**config.mk**
```make
export PLATFORM = asap7
export DESIGN_NAME = handshake_transmitter
export DESIGN_NICKNAME = d
export VERILOG_FILES = /design/src/rtl/handshake_transmitter.sv
export SDC_FILE = /design/constraint.sdc
export NUM_CORES = 1
export LEC_CHECK = 0
export BUFFER_PORTS_ARGS = -buffer_cell BUFx3_ASAP7_75t_R
export CORE_ASPECT_RATIO = 0.5
export CORE_MARGIN = 1.5
export CORE_UTILIZATION = 55
export CORNER = BC
export DETAILED_ROUTE_END_ITERATION = 16
export PLACE_DENSITY = 0.77
export SLEW_MARGIN = 20
export SYNTH_ARGS = -nofsm -noshare
export SYNTH_HDL_FRONTEND = slang
export SYNTH_SLANG_ARGS = --single-unit
export TNS_END_PERCENT = 1
```
**constraint.sdc**
```tcl
# times in ps, capacitances in fF
create_clock -name clk -period 200 [get_ports clk]
set_input_delay 20 -clock clk [delete_from_list [all_inputs] [get_ports clk]]
set_output_delay 20 -clock clk [all_outputs]
set_load 5 [all_outputs]
```
**src/rtl/handshake_transmitter.sv**
```systemverilog
// handshake_transmitter: serializes {SYNCWORD, encoded header} onto the
// handshake wire, MSB first, one bit per clock. Optional macro
// HS_TX_REPEAT_EN replaces the terminal DONE state with a GAP state that
// idles REPEAT_GAP cycles and then resends the latched frame.

package NetworkPkg;
  localparam int              SYNC_BITS     = 8;
  localparam logic [7:0]      SYNCWORD      = 8'hA5;
  localparam int              ENC_HEAD_BITS = 16;
endpackage

module handshake_transmitter #(
  parameter int                   SYNC_BITS     = NetworkPkg::SYNC_BITS,
  parameter logic [SYNC_BITS-1:0] SYNCWORD      = NetworkPkg::SYNCWORD,
  parameter int                   ENC_HEAD_BITS = NetworkPkg::ENC_HEAD_BITS,
  parameter int                   REPEAT_GAP    = 16
) (
  input  logic                     clk,
  input  logic                     rst_l,
  input  logic                     send_start,
  input  logic                     game_active,
  input  logic [ENC_HEAD_BITS-1:0] data_in,
  output logic                     serial_out,
  output logic                     busy,
  output logic                     send_done
);

  localparam int FRAME_BITS = SYNC_BITS + ENC_HEAD_BITS;

  // Reject parameter sets the 8-bit counter or the frame format cannot handle.
  if (SYNC_BITS < 1 || SYNC_BITS > 255 || ENC_HEAD_BITS < 1 ||
      ENC_HEAD_BITS > 255 || SYNCWORD == '0 ||
      REPEAT_GAP < 1 || REPEAT_GAP > 256) begin : g_bad_params
    $error("handshake_transmitter: illegal parameter set");
  end

`ifdef HS_TX_REPEAT_EN
  typedef enum logic [1:0] {S_IDLE, S_SYNC, S_DATA, S_GAP}  state_t;
`else
  typedef enum logic [1:0] {S_IDLE, S_SYNC, S_DATA, S_DONE} state_t;
`endif

  state_t                state;
  logic [FRAME_BITS-1:0] frame;
  logic [7:0]            cnt;
  logic [FRAME_BITS-1:0] frame_next;

  // Advance the frame by one bit. In repeat mode the MSB wraps around so a
  // full pass leaves the frame intact for the next retransmission.
  always_comb begin
`ifdef HS_TX_REPEAT_EN
    frame_next = {frame[FRAME_BITS-2:0], frame[FRAME_BITS-1]};
`else
    frame_next = {frame[FRAME_BITS-2:0], 1'b0};
`endif
  end

  // Frame FSM. The outputs form a register stage that runs one cycle behind
  // the state: serial_out shows the bit the state held on the previous cycle.
  always_ff @(posedge clk or negedge rst_l) begin
    if (!rst_l) begin
      // NOTE: every register here, frame included, takes the reset value so
      // serial_out can never show X after reset; sequential state uses <=.
      state      <= S_IDLE;
      frame      <= '0;
      cnt        <= '0;
      serial_out <= 1'b0;
      busy       <= 1'b0;
      send_done  <= 1'b0;
    end else if (!game_active) begin
      // Losing the game wins over everything, including a pending start.
      state      <= S_IDLE;
      cnt        <= '0;
      serial_out <= 1'b0;
      busy       <= 1'b0;
      send_done  <= 1'b0;
    end else if (send_start) begin
      // Start from idle/done, or abort and restart a frame in flight.
      state      <= S_SYNC;
      frame      <= {SYNCWORD, data_in};
      cnt        <= '0;
      serial_out <= 1'b0;
      busy       <= 1'b1;
      send_done  <= 1'b0;
    end else begin
      serial_out <= 1'b0;
      busy       <= 1'b0;
      case (state)
        S_SYNC: begin
          serial_out <= frame[FRAME_BITS-1];
          busy       <= 1'b1;
          frame      <= frame_next;
          if (cnt == 8'(SYNC_BITS - 1)) begin
            state <= S_DATA;
            cnt   <= '0;
          end else begin
            cnt <= cnt + 8'd1;
          end
        end
        S_DATA: begin
          serial_out <= frame[FRAME_BITS-1];
          busy       <= 1'b1;
          frame      <= frame_next;
          if (cnt == 8'(ENC_HEAD_BITS - 1)) begin
`ifdef HS_TX_REPEAT_EN
            state <= S_GAP;
`else
            state <= S_DONE;
`endif
            cnt   <= '0;
          end else begin
            cnt <= cnt + 8'd1;
          end
        end
`ifdef HS_TX_REPEAT_EN
        S_GAP: begin
          busy      <= 1'b1;
          send_done <= 1'b1;
          if (cnt == 8'(REPEAT_GAP - 1)) begin
            state <= S_SYNC;
            cnt   <= '0;
          end else begin
            cnt <= cnt + 8'd1;
          end
        end
`else
        S_DONE: begin
          send_done <= 1'b1;
        end
`endif
        default: begin
          state <= S_IDLE;
        end
      endcase
    end
  end

endmodule

```
== After elaboration in Yosys (flattened, before gate mapping) ==
Cells that the tools add are included.

* $add $sub $neg: 1
* Multiply operators: 0
* Div/mod/pow operators: 0
* $lt $le $gt $ge: 0
* Equality and inequality tests: 10
* Shifts and indexed selects: 0
* Mux-type cells: 21
* Bitwise logic cells: 0
* Reductions and logical operators: 4

{| class="wikitable"
|+ Operators with widths
! kind !! count
|-
| $mux 24 || 2
|-
| $mux 8 || 4
|-
| $pmux 8 s2 || 1
|-
| $mux 1 || 9
|-
| $add 8x1->8 const B || 1
|-
| $eq 8x3->1 const B || 1
|-
| $eq 8x4->1 const B || 1
|-
| $mux 2 || 4
|-
| $ne 4x4->1 const B || 2
|-
| $pmux 2 s3 || 1
|-
| $eq 2x2->1 const B || 2
|-
| $ne 4x2->1 const B || 1
|-
| $ne 3x2->1 const B || 1
|-
| $ne 3x3->1 const B || 1
|-
| $reduce_and 3->1 || 1
|-
| $eq 2x1->1 const B || 1
|-
| $reduce_and 2->1 || 1
|-
| $reduce_bool 2->1 || 1
|-
| $reduce_or 2->1 || 1
|}

* Bits in registers: 37
* Latch bits: 0
* Bits in writable memories: 0
* ROM bits: 0
* Input bits: 20
* Output and inout bits: 3
* Logic and storage cells: 42
* Memories kept: 0

== Depth between registers and ports, before layout ==
Gate-level depths: netlist of the first run.

* Depth in word-level cells: 5
* Mapped depth: 7
* Mapped depth without buffers: 5

== Worst setup path before layout of the first run ==
Ideal clock, no wire load.

* Path kind: reg-to-reg
* From: reg cnt[1]
* To: reg cnt[7]
* Data arrival time: 171.7 ps
* Required time: 185.4 ps
* Slack: 13.6 ps
* Stages on the path, launching flop included: 5
* Path through: DFFASRHQNx1 -> OR4x1 -> OR5x1 -> XOR2x2 -> AND2x2

* Word-level cells in the longest chain between the ends: 5

{| class="wikitable"
|+ Ends and longest elaborated chain
! element !! line !! text
|-
| start, declared || 45 || <nowiki>logic [7:0] cnt;</nowiki>
|-
| start signal, assigned || 97 || <nowiki>cnt <= cnt + 8'd1;</nowiki>
|-
| start signal, assigned || 112 || <nowiki>cnt <= cnt + 8'd1;</nowiki>
|-
| $add 8x1->8, or another cell as far along || 97, 112 ||
|-
| $mux 8 (on tied branches) || 104, 93 ||
|-
| $pmux 8 s2 * || 88 || <nowiki>case (state)</nowiki>
|-
| $mux 8 * || 77 || <nowiki>end else if (send_start) begin</nowiki>
|-
| $mux 8 * || 70 || <nowiki>end else if (!game_active) begin</nowiki>
|}

Every way passes the cells marked *; elsewhere a longest branch is shown, timed or not.
A chain may end at the register's enable or synchronous reset.

== Worst setup path after layout of the first run ==
* From: reg state[1]
* To: reg frame[9]

* Word-level cells in the longest chain between the ends: 4

{| class="wikitable"
|+ Ends and longest elaborated chain
! element !! line !! text
|-
| start, declared || 43 || <nowiki>state_t state;</nowiki>
|-
| start signal, assigned || 64 || <nowiki>state <= S_IDLE;</nowiki>
|-
| start signal, assigned || 72 || <nowiki>state <= S_IDLE;</nowiki>
|-
| start signal, assigned || 79 || <nowiki>state <= S_SYNC;</nowiki>
|-
| $eq 2x2->1 / $eq 2x1->1 (equally long branches) || 88 ||
|-
| $reduce_or 2->1 (no source line) * || - ||
|-
| $reduce_bool 2->1 (no source line) * || - ||
|-
| $reduce_and 2->1 (no source line) * || - ||
|-
| end signal, assigned || 80 || <nowiki>frame <= {SYNCWORD, data_in};</nowiki>
|-
| end signal, assigned || 92 || <nowiki>frame <= frame_next;</nowiki>
|-
| end signal, assigned || 103 || <nowiki>frame <= frame_next;</nowiki>
|-
| end, declared || 44 || <nowiki>logic [FRAME_BITS-1:0] frame;</nowiki>
|}

Marks and branches as above.

==> results.ini, run 1 <==
[final_layout]
multi_input_area_sq_um = 12.1
n_antenna_cell = 0
drive_gt1_frac = 0.336
fin_util = 0.680
area.sequential_sq_um = 14.0
n_fill_cell = 255
area_growth_pct = 19.4
nets = 260
fin_area_sq_um = 33.2

[synth]
synthTopCellsByArea = DFFASRHQNx1 50%, OA211x2 6.7%, AOI21x1 6.3%, NAND2x1 5.3%, AND3x1 2.5%
synth_commonest_cells = 37 x DFFASRHQNx1, 17 x NAND2x1, 16 x OA211x2
ys_types = 32
synth_top_area_frac = 0.504
yosysWarnings = 1
ys_ff_latch = 37
synth.avg_cell_area_sq_um = 0.163
syn_area_sq_um = 27.8
async_reset_ff_frac = 1.00
synth_flop_cell = DFFASRHQNx1
syn_inst = 171
synth.most_common_cell = DFFASRHQNx1
seq_area_frac_synth = 0.504
yosysTopAreaCell = DFFASRHQNx1

[placed_design]
postPlaceCellArea_sq_um = 32.0
place.gp.congestion = 0.505
port_buffers = 22
dp_hpwl_um = 337

[critical_path]
crit_arrival_ps = 213
cp.required_ps = 226
cp_slowest_cell = DFFASRHQNx1
crit_cells = 5
slowest_delay_ps = 48
crit_fanout = 20
rr_worst_depth = 5
crit_family = compound AO/OA/AOI/OAI gates
r2r_slack_ps = 13
critPathKind = register to register
start_kind = register
crit_path_end_kind = register
cp_num_buf_inv = 1
crit_chain = XNOR2x2, AO21x2, INVx2, OA211x2, AOI21x1

[floorplan]
io_pins = 23
core_sq_um = 48.8
dieWidth_um = 13.1
num_rows = 18
die_h_um = 8.03
start_util = 0.570
die-area_sq_um = 105

[routing]
avgViaCountPerCell = 6.89
drt_wl_total_um = 476
route.vias.total = 1908
dr.first_iter.drc_count = 99
m3WireLength_um = 225
m4WireLength_um = 37
wl_m2_um = 192
top_layer_used = M5
ant_nets = 0
remaining_drc_errors = 0
first_pass_iters = 3
wl_per_cell_um = 1.72

[power_and_ir_drop]
power_density_mw_per_mm2 = 15900
p_int_w = 0.000353
seq_power_share = 0.511
leakagePower_nw = 15.8
swShare = 0.333
switching_power_w = 0.000176
ir_drop_mv = 6.84
clkPwrFrac = 0.301
pwr-share-comb = 0.188

[timing]
hold_viol = 0
min_period_ps = 187
fin_tns_setup_ps = 0
finalClockSkew_ps = 3.58
max_freq_mhz = 5350
drv_slew = 0
setup_viol_count_final = 0
period_share = 0.935
rsz0062_at_grt = no
slew-limit-headroom = 0.772
tightest_slew_ps = 72.9

[worst_hold_path]
min_path_type = primary input to register
whs_path_depth = 4

[clock_network]
clkLatencyLatePin_ps = 39
cts_made_buffers = 5
cts_sinks = 37
postCtsSetupRepairBufs = 0
cts_tree = done
cts_resized = 0
root_buffer = BUFx2
cts_max_level = 2
clkTransAtPathRegs_ps = 27
cts_buffer_depth = 2

[global_routing]
grt_max_degree = 33
first_global_vias = 1749
grt-ovfl-total = 0
grt_pass1_wl_um = 795
track_usage = 0.0579

[outcome]
status = completed

[run]
maxCapViolations = 0

## cell families after synthesis
family	after synthesis	synth area share
other cells	1	0.00157
flops	37	0.504
buf+inv	24	0.0608
xor+xnor	4	0.0231
compound gates	53	0.232
simple gates	52	0.178
## cell usage in the layout, fill, tap and decap left out, types with 4 or more instances in the layout
cell type / instances
AND2x2: 4
AND3x1: 8
AOI21x1: 15
AOI22x1: 4
BUFx2: 12
BUFx3: 31
DFFASRHQNx1: 37
INVx1: 11
NAND2x1: 17
OA211x2: 16
OA21x2: 5
OAI22x1: 4
OR3x1: 4
TIEHIx1: 37
## per-stage QoR
stage	cells	hold slack, ps	power (W)	setup WS, ps
2_1_floorplan	207	3.10	0.000350	13.6
3_3_place_gp	262	32.6	0.000372	22.6
3_5_place_dp	262	33.7	0.000373	18.9
4_1_cts	276	1.11	0.000531	15.0
5_1_grt	277	0.507	0.000546	7.56
6_report	277	3.03	0.000530	13.0
## layer usage
layer | track usage | vias up
M7 | 0 | -
M6 | 0 | 0
M5 | 0.0231 | 0
M4 | 0.0215 | 24
M3 | 0.103 | 106
M2 | 0.139 | 1066
M1 | - | 712
## worst paths after layout
kind                                               to                   from
max in group asynchronous       frame[16]$_DFFE_PN0P_                  rst_l
min in group asynchronous       frame[12]$_DFFE_PN0P_                  rst_l
worst max-delay path             frame[9]$_DFFE_PN0P_   state[1]$_DFFE_PN0P_
worst min register to register  frame[20]$_DFFE_PN0P_  frame[19]$_DFFE_PN0P_
worst min-delay path            frame[15]$_DFFE_PN0P_            data_in[15]
worst max register to register   frame[9]$_DFFE_PN0P_   state[1]$_DFFE_PN0P_
## layout make-up
type	instances	share of cell area
Sequential cell	37	0.422
Multi-Input combinational cell	109	0.363
Tie cell	37	0.0487
Timing Repair Buffer	38	0.0970
Clock inverter	2	0.00483
Inverter	12	0.0162
Tap cell	36	0.0316
Clock buffer	6	0.0162
## sequential cells by signal, summed over array words and instances (netlist names)
| name | flops |
|---|---|
| serial_out | 1 |
| busy | 1 |
| frame | 24 |
| cnt | 8 |
| send_done | 1 |
| state | 2 |
## worst register-to-register path, stage delays in order, from the launching register on
cell	delay (ps)
DFFASRHQNx1	48
XNOR2x2	32
AO21x2	22
INVx2	22
OA211x2	42
AOI21x1	9
## what timing repair did
item	4_1_cts	5_1_grt
setup endpoints to repair	0	0
endpoints found under the hold margin	40	1
hold buffers	6	1
## power groups by stage
stage,Sequential (W),Combinational [W],Clock [W]
6_report,0.000270,0.0000998,0.000159
5_1_grt,0.000272,0.000105,0.000169
4_1_cts,0.000270,0.0000992,0.000161
3_5_place_dp,0.000277,0.0000963,0
3_3_place_gp,0.000277,0.0000948,0
2_1_floorplan,0.000274,0.0000759,0
(Power assumes the default switching activity.)
==> run 2: changes to the inputs <==
Settings changed: CAP_MARGIN set to 5, PLACE_DENSITY 0.77 to not set, PLACE_DENSITY_LB_ADDON set to 0.05.
==> results.ini, run 2 (synthesis gave the netlist of run 1 again) <==
[floorplan]
core_sq_um = 48.8
num_rows = 18
die-area_sq_um = 105
die_h_um = 8.03
dieWidth_um = 13.1
start_util = 0.570
io_pins = 23

[placed_design]
dp_hpwl_um = 343
place.gp.congestion = 0.508
port_buffers = 22

[final_layout]
nets = 259
area_growth_pct = 19.0
drive_gt1_frac = 0.331
largest_register_ffs = 24
reg_top3 = frame: 24 flops, cnt: 8 flops, state: 2 flops
layout_common_cells = 37 x DFFASRHQNx1, 37 x TIEHIx1, 31 x BUFx3, 17 x NAND2x1, 16 x OA211x2
largest_register = frame
n_fill_cell = 277
n_antenna_cell = 0

[routing]
avgViaCountPerCell = 6.96
first_pass_iters = 3
route.vias.total = 1915
remaining_drc_errors = 0
ant_nets = 0
drt_wl_total_um = 480
dr.first_iter.drc_count = 48
wl_per_cell_um = 1.75

[clock_network]
cts_sinks = 37
clkTransAtPathRegs_ps = 24
cts_made_buffers = 5
cts_max_level = 2
cts_tree = done
cts_buffer_depth = 2
clkLatencyLatePin_ps = 38
cts_resized = 0
root_buffer = BUFx2

[run]
maxCapViolations = 0

[power_and_ir_drop]
p_int_w = 0.000361
pwr-share-comb = 0.187
finalPower_w = 0.000532
swShare = 0.321
leakagePower_nw = 15.8
seq_power_share = 0.508
power_density_mw_per_mm2 = 16100
clkPwrFrac = 0.305
switching_power_w = 0.000171
ir_drop_mv = 6.58

[critical_path]
crit_path_end_kind = register
crit_arrival_ps = 213
rr_worst_depth = 5
crit_fanout = 20
cp.required_ps = 225
critPathKind = register to register
start_kind = register
r2r_start = state[0]$_DFFE_PN0P_
r2r_slack_ps = 12
rr_endpoint = frame[11]$_DFFE_PN0P_

[timing]
hold_viol = 0
slew-limit-headroom = 0.717
drv_slew = 0
max_freq_mhz = 5320
finalClockSkew_ps = 3.33
tightest_slew_ps = 90.4
min_period_ps = 188
rsz0062_at_grt = no
fin_tns_setup_ps = 0
period_share = 0.939
setup_viol_count_final = 0

[global_routing]
grt_max_degree = 37
track_usage = 0.0586
grt-ovfl-total = 0
first_global_vias = 1720
grt_pass1_wl_um = 801

[worst_hold_path]
hold_end = send_done$_DFFE_PN0P_
min-delay-start = send_start
min_path_type = primary input to register
whs_path_depth = 3

[outcome]
status = completed

run 2: changes by cell type in the layout (fill, tap and decap cells not counted), sizes merged:
cell / previous run / this run
BUF: 44 / 43
INV: 14 / 13
run 2: critical path: stages, from the launching register on:
cell and delay, ps:
DFFASRHQNx1 48, XNOR2x2 31, AO21x2 21, INVx2 21, OA211x2 39, AOI21x1 10
run 2: repair_timing:
item,CTS,global route
hold endpoints to repair,39,1
hold buffers,5,1
setup buffers,0,0
run 2: through the flow:
step	worst slack (ps)	hold slack [ps]	utilization	std cells	area (sq um)
after floorplan	13.6	3.10	-	207	29.4
after global placement	22.1	32.8	0.656	262	32.0
after detailed placement	19.0	32.8	0.656	262	32.0
after CTS	15.7	0.0118	0.677	274	33.0
after global routing	8.46	0.305	0.678	275	33.1
final	12.2	1.82	0.678	275	33.1
run 2: worst max-delay path by stage:
stage | startpoint | to | slack (ps) | cells past startpoint
floorplan | cnt[1]$_DFFE_PN0P_ | cnt[7]$_DFFE_PN0P_ | 14 | 4
global placement | state[0]$_DFFE_PN0P_ | frame[14]$_DFFE_PN0P_ | 22 | 5
detailed placement | state[0]$_DFFE_PN0P_ | frame[9]$_DFFE_PN0P_ | 19 | 5
CTS | state[0]$_DFFE_PN0P_ | frame[10]$_DFFE_PN0P_ | 16 | 5
global route | state[0]$_DFFE_PN0P_ | frame[11]$_DFFE_PN0P_ | 8 | 5
finish | state[0]$_DFFE_PN0P_ | frame[11]$_DFFE_PN0P_ | 12 | 5
run 2: per-layer routing:
metal	global-route usage	vias to the layer above	wire length [um]
M5	0.0207	0	22
M3	0.104	104	226
M7	0	-	0
M2	0.142	1084	189
M4	0.0223	18	42
M1	-	709	-
M6	0	0	0
run 2: final cells by class:
class | count | area [sq um] | area share
clock buffers | 6 | 0.598 | 0.0181
inverters | 12 | 0.539 | 0.0163
multi-input cells | 109 | 12.1 | 0.364
clock inverters | 1 | 0.0729 | 0.00220
tie cells | 37 | 1.62 | 0.0489
well taps | 36 | 1.05 | 0.0317
flip-flops and latches | 37 | 14.0 | 0.424
repair buffers | 37 | 3.15 | 0.0951
run 2: power by group through the flow:
stage	Clock (W)	Sequential [W]	Combinational, W
after floorplan	0	0.000274	0.0000759
after global placement	0	0.000277	0.0000950
after detailed placement	0	0.000277	0.0000968
after CTS	0.000164	0.000270	0.0000993
after global routing	0.000171	0.000272	0.000105
final	0.000162	0.000270	0.0000997
==> run 3: changes to the inputs <==
Settings changed: RECOVER_POWER set to 25.
==> results.ini, run 3 (synthesis gave the netlist of run 1 again) <==
[power_and_ir_drop]
power_density_mw_per_mm2 = 16100
pwr-share-comb = 0.187
ir_drop_mv = 6.58
swShare = 0.321
seq_power_share = 0.508
p_int_w = 0.000361
leakagePower_nw = 15.8
clkPwrFrac = 0.305
switching_power_w = 0.000171

[timing]
tightest_slew_ps = 125
slew-limit-headroom = 0.611
min_period_ps = 188
drv_slew = 0
max_freq_mhz = 5320
rsz0062_at_grt = no
finalClockSkew_ps = 3.33
setup_viol_count_final = 0
period_share = 0.939
whs_ps = 1.82
hold_viol = 0
fin_tns_setup_ps = 0

[clock_network]
clkLatencyLatePin_ps = 38
cts_max_level = 2
cts_resized = 0
clkTransAtPathRegs_ps = 24
cts_made_buffers = 5
cts_sinks = 37
cts_buffer_depth = 2
cts_tree = done
root_buffer = BUFx2

[critical_path]
critPathKind = register to register
r2r_start = state[0]$_DFFE_PN0P_
slowest_delay_ps = 48
cp.required_ps = 225
start_kind = register
rr_endpoint = frame[11]$_DFFE_PN0P_
crit_path_end_kind = register
crit_fanout = 20
rr_worst_depth = 5
r2r_slack_ps = 12
crit_arrival_ps = 213
crit_chain = XNOR2x2, AO21x2, INVx2, OA211x2, AOI21x1
cp_slowest_cell = DFFASRHQNx1

[routing]
first_pass_iters = 3
drt_wl_total_um = 481
dr.first_iter.drc_count = 48
remaining_drc_errors = 0
avgViaCountPerCell = 6.96
ant_nets = 0
wl_per_cell_um = 1.75
route.vias.total = 1915

[floorplan]
io_pins = 23
dieWidth_um = 13.1
num_rows = 18
core_sq_um = 48.8
start_util = 0.570
die-area_sq_um = 105
die_h_um = 8.03

[final_layout]
layout_common_cells = 37 x DFFASRHQNx1, 37 x TIEHIx1, 30 x BUFx3, 17 x NAND2x1, 16 x OA211x2
area_growth_pct = 19.0
largest_register = frame
drive_gt1_frac = 0.331
nets = 259
n_antenna_cell = 0
reg_top3 = frame: 24 flops, cnt: 8 flops, state: 2 flops
largest_register_ffs = 24

[global_routing]
grt_max_degree = 37
track_usage = 0.0586
grt-ovfl-total = 0
grt_pass1_wl_um = 801
first_global_vias = 1720

[worst_hold_path]
min-delay-start = send_start
min_path_type = primary input to register
hold_end = send_done$_DFFE_PN0P_
whs_path_depth = 3

[outcome]
status = completed

[placed_design]
port_buffers = 22
place.gp.congestion = 0.508
dp_hpwl_um = 343

[run]
maxCapViolations = 0

## run 3: area by class of cell
cell class,instances,area [sq um]
fillers,278,15.7
flip-flops and latches,37,14.0
multi-input cells,109,12.1
repair buffers,37,3.13
tie cells,37,1.62
well taps,36,1.05
clock buffers,6,0.598
inverters,12,0.539
clock inverters,1,0.0729
## run 3: critical path, delay by kind of cell, from the launching register on
family | cells | cell delay, ps
DFF | 1 | 48
buffers and inverters | 1 | 21
xor gates and xnor gates | 1 | 31
AOI/OAI and AO/OA | 3 | 69
## run 3: what timing repair did
item,4_1_cts,5_1_grt
hold endpoints to repair,39,1
setup buffers,0,0
hold buffers,5,1
## run 3: routing by layer
metal,share of wire,GRT usage,wire length (um),vias up
M6,0,0,0,0
M2,0.40,0.142,190,1084
M7,0,0,0,-
M5,0.046,0.0207,22,0
M1,-,-,-,709
M4,0.087,0.0223,42,18
M3,0.47,0.104,226,104
## run 3: stage by stage
step / cell area, sq um / utilization / worst slack (ps) / total power [W] / instances
floorplan: 29.4 / - / 13.6 / 0.000350 / 207
CTS: 33.0 / 0.677 / 15.7 / 0.000533 / 274
detailed placement: 32.0 / 0.656 / 19.0 / 0.000374 / 262
finish: 33.1 / 0.678 / 12.2 / 0.000532 / 275
global route: 33.1 / 0.678 / 8.46 / 0.000548 / 275
global placement: 32.0 / 0.656 / 22.1 / 0.000372 / 262
## run 3: worst max-delay path by stage
stage,start,to,slack (ps),cells past startpoint
2_1_floorplan,cnt[1]$_DFFE_PN0P_,cnt[7]$_DFFE_PN0P_,14,4
3_3_place_gp,state[0]$_DFFE_PN0P_,frame[14]$_DFFE_PN0P_,22,5
3_5_place_dp,state[0]$_DFFE_PN0P_,frame[9]$_DFFE_PN0P_,19,5
4_1_cts,state[0]$_DFFE_PN0P_,frame[10]$_DFFE_PN0P_,16,5
5_1_grt,state[0]$_DFFE_PN0P_,frame[11]$_DFFE_PN0P_,8,5
6_report,state[0]$_DFFE_PN0P_,frame[11]$_DFFE_PN0P_,12,5
## run 3: power by group through the flow
stage / clock network, W / logic, W / registers (W)
final: 0.000162 / 0.0000995 / 0.000270
after global routing: 0.000171 / 0.000105 / 0.000272
after detailed placement: 0 / 0.0000968 / 0.000277
after CTS: 0.000164 / 0.0000993 / 0.000270
after floorplan: 0 / 0.0000759 / 0.000274
after global placement: 0 / 0.0000950 / 0.000277
